[config.mk]
export PLATFORM = ihp-sg13g2
export DESIGN_NAME = usb_protocol_ctrl
export DESIGN_NICKNAME = d
export VERILOG_FILES = /design/src/rtl/usb_protocol_ctrl.sv
export SDC_FILE = /design/constraint.sdc
export NUM_CORES = 1
export LEC_CHECK = 0
export BUFFER_PORTS_ARGS = -buffer_cell sg13g2_buf_2
export CORE_ASPECT_RATIO = 0.6
export CORE_MARGIN = 24
export CORE_UTILIZATION = 25
export CTS_CLUSTER_SIZE = 8
export DETAILED_ROUTE_END_ITERATION = 10
export PLACE_DENSITY = 0.54
export REMOVE_ABC_BUFFERS = 1
export SLEW_MARGIN = 40
export SYNTH_ARGS = -nofsm -noshare
export SYNTH_HDL_FRONTEND = slang
export SYNTH_SLANG_ARGS = --single-unit
[constraint.sdc]
create_clock -name clk_i -period 1 [get_ports clk_i]
set_input_delay 0.05 -clock clk_i [delete_from_list [all_inputs] [get_ports clk_i]]
set_output_delay 0.05 -clock clk_i [all_outputs]
set_load 0.03 [all_outputs]
[src/rtl/usb_protocol_ctrl.sv]
// USB device-side transaction controller: sequences OUT/IN token handling, handshakes,
// DATA0/DATA1 toggle tracking and packet timeouts around an external receiver/transmitter.
module usb_protocol_ctrl #(
  parameter int unsigned TIMEOUT = 144
) (
  input  logic       clk_i,
  input  logic       rst_i,
  input  logic [2:0] rx_pid_i,
  input  logic       rx_packet_done_i,
  input  logic       rx_error_i,
  input  logic       tx_done_i,
  input  logic [7:0] buffer_occupancy_i,
  input  logic       host_tx_req_i,
  input  logic       host_stall_i,
  output logic       tx_start_o,
  output logic [2:0] tx_packet_o,
  output logic       flush_o,
  output logic       rx_data_ready_o,
  output logic       tx_sent_o,
  output logic       xfer_error_o,
  output logic       busy_o
);

  typedef enum logic [2:0] {
    StIdle,
    StWaitData,
    StSendHs,
    StWaitTxHs,
    StSendData,
    StWaitTxData,
    StWaitAck
  } state_e;

  localparam logic [2:0] PidOut   = 3'd1;
  localparam logic [2:0] PidIn    = 3'd2;
  localparam logic [2:0] PidData0 = 3'd3;
  localparam logic [2:0] PidData1 = 3'd4;
  localparam logic [2:0] PidAck   = 3'd5;

  localparam logic [2:0] PktNone  = 3'd0;
  localparam logic [2:0] PktData0 = 3'd1;
  localparam logic [2:0] PktData1 = 3'd2;
  localparam logic [2:0] PktAck   = 3'd3;
  localparam logic [2:0] PktNak   = 3'd4;
  localparam logic [2:0] PktStall = 3'd5;

  localparam logic [7:0] TimeoutLast = 8'(TIMEOUT - 1);

  state_e     state_q;
  logic       rx_tog_q, tx_tog_q;
  logic [7:0] cnt_q;
  logic       tx_start_q, flush_q, rx_data_ready_q, tx_sent_q, xfer_error_q;
  logic [2:0] tx_packet_q;

  logic is_data, data_tog, timed_out;

  assign is_data   = (rx_pid_i == PidData0) || (rx_pid_i == PidData1);
  assign data_tog  = (rx_pid_i == PidData1);
  assign timed_out = (cnt_q == TimeoutLast);

  always_ff @(posedge clk_i or posedge rst_i) begin
    if (rst_i) begin
      state_q         <= StIdle;
      rx_tog_q        <= 1'b0;
      tx_tog_q        <= 1'b0;
      cnt_q           <= 8'd0;
      tx_start_q      <= 1'b0;
      tx_packet_q     <= PktNone;
      flush_q         <= 1'b0;
      rx_data_ready_q <= 1'b0;
      tx_sent_q       <= 1'b0;
      xfer_error_q    <= 1'b0;
    end else begin
      tx_start_q      <= 1'b0;
      flush_q         <= 1'b0;
      rx_data_ready_q <= 1'b0;
      tx_sent_q       <= 1'b0;
      xfer_error_q    <= 1'b0;
      unique case (state_q)
        StIdle: begin
          if (rx_packet_done_i) begin
            if (rx_error_i) begin
              flush_q <= 1'b1;
            end else if (rx_pid_i == PidOut) begin
              state_q <= StWaitData;
              cnt_q   <= 8'd0;
            end else if (rx_pid_i == PidIn) begin
              tx_start_q <= 1'b1;
              if (host_stall_i) begin
                tx_packet_q <= PktStall;
                state_q     <= StSendHs;
              end else if (host_tx_req_i && (buffer_occupancy_i != 8'd0)) begin
                tx_packet_q <= tx_tog_q ? PktData1 : PktData0;
                state_q     <= StSendData;
              end else begin
                tx_packet_q <= PktNak;
                state_q     <= StSendHs;
              end
            end
          end
        end
        StWaitData: begin
          cnt_q <= cnt_q + 8'd1;
          if (rx_packet_done_i) begin
            if (rx_error_i || !is_data) begin
              flush_q      <= 1'b1;
              xfer_error_q <= 1'b1;
              state_q      <= StIdle;
            end else begin
              tx_start_q <= 1'b1;
              state_q    <= StSendHs;
              if (host_stall_i) begin
                flush_q     <= 1'b1;
                tx_packet_q <= PktStall;
              end else if (data_tog == rx_tog_q) begin
                rx_tog_q        <= ~rx_tog_q;
                rx_data_ready_q <= 1'b1;
                tx_packet_q     <= PktAck;
              end else begin
                // Retransmission of a packet we already accepted: drop it but re-ACK.
                flush_q     <= 1'b1;
                tx_packet_q <= PktAck;
              end
            end
          end else if (timed_out) begin
            flush_q      <= 1'b1;
            xfer_error_q <= 1'b1;
            state_q      <= StIdle;
          end
        end
        StSendHs: begin
          state_q <= StWaitTxHs;
        end
        StSendData: begin
          state_q <= StWaitTxData;
        end
        StWaitTxHs: begin
          if (tx_done_i) begin
            tx_packet_q <= PktNone;
            state_q     <= StIdle;
          end
        end
        StWaitTxData: begin
          if (tx_done_i) begin
            tx_packet_q <= PktNone;
            cnt_q       <= 8'd0;
            state_q     <= StWaitAck;
          end
        end
        StWaitAck: begin
          cnt_q <= cnt_q + 8'd1;
          if (rx_packet_done_i) begin
            if (!rx_error_i && (rx_pid_i == PidAck)) begin
              tx_tog_q  <= ~tx_tog_q;
              flush_q   <= 1'b1;
              tx_sent_q <= 1'b1;
            end else begin
              // Payload stays in the buffer so the host can retry the IN.
              xfer_error_q <= 1'b1;
            end
            state_q <= StIdle;
          end else if (timed_out) begin
            xfer_error_q <= 1'b1;
            state_q      <= StIdle;
          end
        end
        default: begin
          state_q <= StIdle;
        end
      endcase
    end
  end

  assign tx_start_o      = tx_start_q;
  assign tx_packet_o     = tx_packet_q;
  assign flush_o         = flush_q;
  assign rx_data_ready_o = rx_data_ready_q;
  assign tx_sent_o       = tx_sent_q;
  assign xfer_error_o    = xfer_error_q;
  assign busy_o          = (state_q != StIdle);

endmodule

==> results of run 1 <==
==> cell type report <==
type                       count  area (um^2)
clock inverter                 3        16.33
fill                         610         5855
clock buffer                   5        72.58
inverter                      10        58.06
sequential                    21         1034
timing repair buffer         102        843.7
multi-input combinational    127         1359
==> power groups by stage <==
stage | Combinational [uW] | Sequential, uW | Clock (uW)
2_1_floorplan | 731 | 1660 | 0
3_3_place_gp | 1520 | 1540 | 0
3_5_place_dp | 1530 | 1540 | 0
4_1_cts | 1600 | 1540 | 425
5_1_grt | 1880 | 1560 | 464
6_report | 1710 | 1540 | 413
==> logic make-up after synthesis <==
family                 after synthesis
flip-flops                          21
AO/OA/AOI/OAI                       46
multiplexers                         3
XOR/XNOR                             3
AND/OR/NAND/NOR                     75
buffers and inverters               16
==> critical path: cells and delay by family, from the launching register on <==
kind            cells  cell delay (ns)
flops               1             0.20
buf+inv             1             0.06
simple gates        2             0.33
compound gates      3             0.31
==> state kept, by name (all words and copies together), names as in the netlist <==
name and flops:
tx_start_o 1, state_q 3, tx_sent_o 1, tx_tog_q 1, xfer_error_o 1, tx_packet_o 3, rx_data_ready_o 1, cnt_q 8
flush_o 1, rx_tog_q 1
==> synthesized netlist by cell type, drive strengths merged, types with 2 or more instances <==
cell type	n	area share, %
a22oi	6	2.6
buf	6	3.7
and4	3	1.8
o21ai	15	5.5
nor2	14	4.2
nor3	7	2.8
inv	10	2.2
mux2	3	2.3
and3	4	2.0
dfrbpq	21	41
nand2b	7	2.5
a21oi	16	6.0
or3	4	2.2
nor2b	8	3.2
or2	2	0.73
nand3	6	2.2
a221oi	8	4.7
xor2	3	1.7
nand2	8	2.3
nand3b	2	1.0
and2	5	1.8
nor4	5	2.6
==> layer usage <==
layer   track usage (%)  vias up
Metal3            8.302       23
Metal1                -      817
Metal5                0        -
Metal2            7.810      689
Metal4                0        0
==> how the worst max path moves through the flow <==
stage / startpoint / endpoint / slack, ns / cells after the start
floorplan: state_q[0] / cnt_q[1] / -0.11 / 5
global placement: state_q[0] / tx_packet_o[0] / -0.08 / 5
detailed placement: state_q[2] / cnt_q[5] / -0.07 / 5
CTS: state_q[2] / cnt_q[4] / -0.07 / 6
global route: state_q[2] / cnt_q[5] / -0.15 / 6
finish: state_q[2] / cnt_q[7] / -0.06 / 6
==> stage by stage <==
step                hold slack, ns  TNS [ns]  setup slack (ns)  cell area, um^2  utilization, %
floorplan                   0.1441   -0.6695           -0.1134             2400               -
global placement            0.2860   -0.3569          -0.07549             3137           33.96
detailed placement          0.3017   -0.4707          -0.06963             3137           33.96
CTS                        0.09869   -0.3497          -0.06571             3282           35.53
global route                0.1137    -1.504           -0.1477             3384           36.63
finish                      0.1043   -0.4194          -0.06152             3384           36.63
==> what timing repair did <==
action,in CTS,in global routing
endpoints found under the setup margin,16,19
setup buffers,4,6
pin swaps,8,9
resized for setup,7,13
endpoints found under the hold margin,0,0
==> results.ini, run 1 <==
[outcome]
status=complete, but fails checks
violations=setup timing

[worst_hold_path]
holdPathEnd=tx_packet_o[1]
hold_class=input pin to flip-flop
hp-start=host_stall_i
min_path_cells=3

[grt]
overflow=0
grt_first_pass_wirelength_mm=10.14
grt_usage_pct=4.059
grt_antenna_before_repair=0
grt_pass1_vias=1635
grt_max_degree=9

[placed_design]
dp_cells=250
io_buffers=26
hpwl_mm=5.204
globalplace.congestion=0.4911

[power]
combPwrFrac_pct=46.7
pwr-share-clk_pct=11.3
p_seq_share_pct=42.1
p_switching_uw=1246
peakVddDrop_mv=9.126
p_leak_uw=0.3798
swShare_pct=33.98
p_int_uw=2420
power.total_uw=3666
p_per_area_nw_per_um2=1083

[synth]
synth-simple-area-share_pct=29.55
syn_area_per_cell_um2=15.20
syn_inst=164
synthXorXnorAreaFrac_pct=1.747
synth_comb_area_leader=simple AND/OR/NAND/NOR gates
ys_seq_area_share_pct=41.27
ys_seq_elements=21
synth-compound-area-share_pct=19.28
syn-cell-area_um2=2493
synth_warnings=1
ys_types=34
synth_ff_type=dfrbpq_1
muxShareOfSynthArea_pct=2.256

[clocking]
h-tree-depth=2
postCtsHoldBufs=0
clk_pin_slew_worst_paths_ns=0.05
root_buffer=buf_4
insertion_delay_ns=0.20
cts_tree=done
clockBufferDepth=2
cts_sinks=21
cts_buffers=5

[setup_path]
r2r-end=cnt_q[7]
crit_path_start_kind=flip-flop
crit_arrival_ns=1.11
cp.required_ns=1.05
r2r_cells=6
worstReg2RegStart=state_q[2]
crit_chain=buf_1 > or3_2 > a21oi_2 > or3_2 > o21ai_1 > a221oi_1
crit_path_max_incr_delay_ns=0.20
critPathKind=flip-flop to flip-flop
worst_path_max_delay_cell=dfrbpq_2
cp_max_fo=5
end_kind=flip-flop
cpMostUsedCell=or3_2
r2r_slack_ns=-0.06

[final_layout]
layout.cells.most_common_list=62 x buf_1, 36 x buf_2, 18 x dfrbpq_1, 15 x o21ai_1, 14 x a21oi_1
drive_gt1_share_pct=25.37
antenna_cells=0
nets=285
instances_no_fill=268
final_common_cell=buf_1
synthToLayoutAreaGrowth_pct=35.74

[timing]
setup-violations-final=11
layout_setup_ws_ns=-0.06152
slew_headroom_pct=91.07
slew_viol_final=0
layout_worst_path_cycle_share_pct=106.2
finalCriticalPeriod_ns=1.062
finalHoldViolCount=0
drv_fanout=0
timing.fmax_mhz=942.0
worstMarginPinSlew_ns=0.2240
clock_skew_ns=0.01287
rsz0062_at_grt=true

[detailed_routing]
dr.max_layer_used=Metal4
post_drt_via_cell_ratio=5.705
wl_metal2_mm=2.839
route.metal3.wl_mm=3.601
route.metal4.wl_um=102
drtIter0Drc=82
dr.pass1.iters=4
dr_total_vias=1529
ant_nets=0
remaining_drc_errors=0
routed_wl_mm=6.542
wire_per_inst_um=24.41

[floorplanning]
coreArea_um2=9239
initial_core_util_pct=26.98
die_h_um=125.4
rows=19
nWellTaps=0
ioPinCount=27
dieWidth_um=176.9
die_area_um2=22180

[run]
cap_violations=0

(Power assumes the default switching activity.)
==> run 2, diff against run 1 <==
Settings changed: BUFFER_PORTS_ARGS -buffer_cell sg13g2_buf_2 to -buffer_cell sg13g2_buf_4, PLACE_DENSITY 0.54 to default.
==> results.ini, run 2 (same netlist as run 1, synthesis figures left out) <==
[power]
p_leak_uw=0.3760  ; -0.99%
power.total_uw=3720  ; +1.5%
p_per_area_nw_per_um2=1064  ; -1.8%
peakVddDrop_mv=10.27  ; +13%

[setup_path]
cpMostUsedCell=a221oi_1
crit_path_max_incr_delay_ns=0.23  ; +0.03 ns
end_kind=flip-flop
worst_path_max_delay_cell=a221oi_1
worstReg2RegStart=state_q[2]
r2r_cells=5  ; -1
crit_buf_inv=0  ; -1
r2r-end=cnt_q[7]
crit_chain=nand2b_1 > a221oi_1 > or3_2 > o21ai_1 > a221oi_1
r2r_slack_ns=-0.09  ; -0.03 ns
critPathTopFamily=compound AO/OA/AOI/OAI gates
cp.required_ns=1.04  ; about the same
cp_max_fo=6  ; +1
critPathKind=flip-flop to flip-flop
crit_path_start_kind=flip-flop
crit_arrival_ns=1.13  ; +0.02 ns

[worst_hold_path]
min_path_cells=3  ; unchanged
holdPathEnd=tx_packet_o[1]
hp-start=host_stall_i
hold_class=input pin to flip-flop

[clocking]
cts_sinks=21  ; unchanged
root_buffer=buf_4
insertion_delay_ns=0.21  ; about the same
cts_tree=done
cts_buffers=5  ; unchanged
clk_pin_slew_worst_paths_ns=0.06  ; about the same
postCtsHoldBufs=0  ; unchanged
clockBufferDepth=2  ; unchanged
h-tree-depth=2  ; unchanged

[detailed_routing]
dr_total_vias=1526  ; -0.20%
post_drt_via_cell_ratio=5.824  ; +2.1%
dr.pass1.iters=4  ; unchanged
drtIter0Drc=113  ; +38%
ant_nets=0  ; unchanged
wire_per_inst_um=24.39  ; about the same
routed_wl_mm=6.390  ; -2.3%
remaining_drc_errors=0  ; unchanged

[placed_design]
place_ws_ns=-0.07432  ; -0.004685 ns
io_buffers=26  ; unchanged
place_area_um2=3221  ; +2.7%
hpwl_mm=5.053  ; -2.9%
globalplace.congestion=0.4890  ; -0.43%

[timing]
clock_skew_ns=0.01623  ; +0.003358 ns
worstMarginPinSlew_ns=0.2174  ; -0.006592 ns
slew_headroom_pct=91.33  ; +0.26 points
finalHoldViolCount=0  ; unchanged
tns_ns=-0.3677  ; +0.05176 ns
layout_worst_path_cycle_share_pct=109.0  ; +2.8 points
timing.fmax_mhz=917.6  ; -2.6%
whs_ns=0.09288  ; -0.01145 ns
setup-violations-final=6  ; -5
slew_viol_final=0  ; unchanged
layout_setup_ws_ns=-0.08976  ; -0.02824 ns
drv_fanout=0  ; unchanged
finalCriticalPeriod_ns=1.090  ; +0.02824 ns
rsz0062_at_grt=true

[grt]
grt_pass1_vias=1633  ; -0.12%
grt_first_pass_wirelength_mm=10.13  ; about the same
grt_usage_pct=4.023  ; -0.036 points
overflow=0  ; unchanged
grt_antenna_before_repair=0  ; unchanged
grt_max_degree=9  ; unchanged

[floorplanning]
dieWidth_um=176.9  ; unchanged
die_h_um=125.4  ; unchanged
nWellTaps=0  ; unchanged
initial_core_util_pct=26.98  ; unchanged
rows=19  ; unchanged
coreArea_um2=9239  ; unchanged
ioPinCount=27  ; unchanged
die_area_um2=22180  ; unchanged

[final_layout]
synthToLayoutAreaGrowth_pct=40.25
nFillCells=606  ; -0.66%
nets=279  ; -2.1%
drive_gt1_share_pct=28.24  ; +2.9 points
antenna_cells=0  ; unchanged
top_register=cnt_q
final_common_cell=buf_1
final_area_um2=3496  ; +3.3%
largest_register_ffs=8  ; unchanged
layout.cells.most_common_list=53 x buf_1, 31 x buf_4, 18 x dfrbpq_1, 15 x o21ai_1, 15 x buf_2

[outcome]
violations=setup timing
status=complete, but fails checks

[run]
cap_violations=0  ; unchanged

## run 2: cell type report
class                      count  area [um^2]  share of cell area, %
timing repair buffer          96        945.3                  27.04
clock buffer                   5        72.58                  2.076
multi-input combinational    127         1372                  39.23
clock inverter                 3        16.33                 0.4670
sequential                    21         1034                  29.58
inverter                      10        56.25                  1.609
## run 2: worst register-to-register path: cells and delay by family (launching register included)
kind            cells  stage delay, ns
flops               1            0.22
compound gates      3            0.46
simple gates        2            0.26
## run 2: report_power, final
group	switching, uW	total (uW)	internal [uW]
clock network	231	425	194
registers	96.2	1550	1450
logic	912	1750	835
total	1240	3720	2480
## run 2: how the worst max path moves through the flow
| stage | start | slack (ns) | to | cells past startpoint |
|---|---|---|---|---|
| after global routing | state_q[2] | -0.18 | cnt_q[7] | 5 |
| final | state_q[2] | -0.09 | cnt_q[7] | 5 |
| after floorplan | state_q[0] | -0.11 | cnt_q[1] | 5 |
| after global placement | rx_packet_done_i | -0.08 | tx_packet_o[0] | 6 |
| after detailed placement | rx_packet_done_i | -0.07 | tx_packet_o[1] | 6 |
| after CTS | state_q[2] | -0.08 | cnt_q[7] | 5 |
## run 2: timing repair
item / in CTS / in global routing
endpoints found under the setup margin: 14 / 19
setup buffers: 6 / 7
pin swaps: 9 / 15
gates resized for setup: 5 / 24
## run 2: through the flow
stage | cells | util [%]
after floorplan | 158 | -
after global placement | 243 | 34.86
after detailed placement | 243 | 34.86
after CTS | 256 | 36.35
after global routing | 262 | 37.84
final | 262 | 37.84
## run 2: per-layer routing
metal	wire length (um)	up-vias	track usage, %
Metal5	0	-	0
Metal4	78	0	0
Metal3	3352	26	7.531
Metal2	2959	696	8.643
Metal1	-	804	-
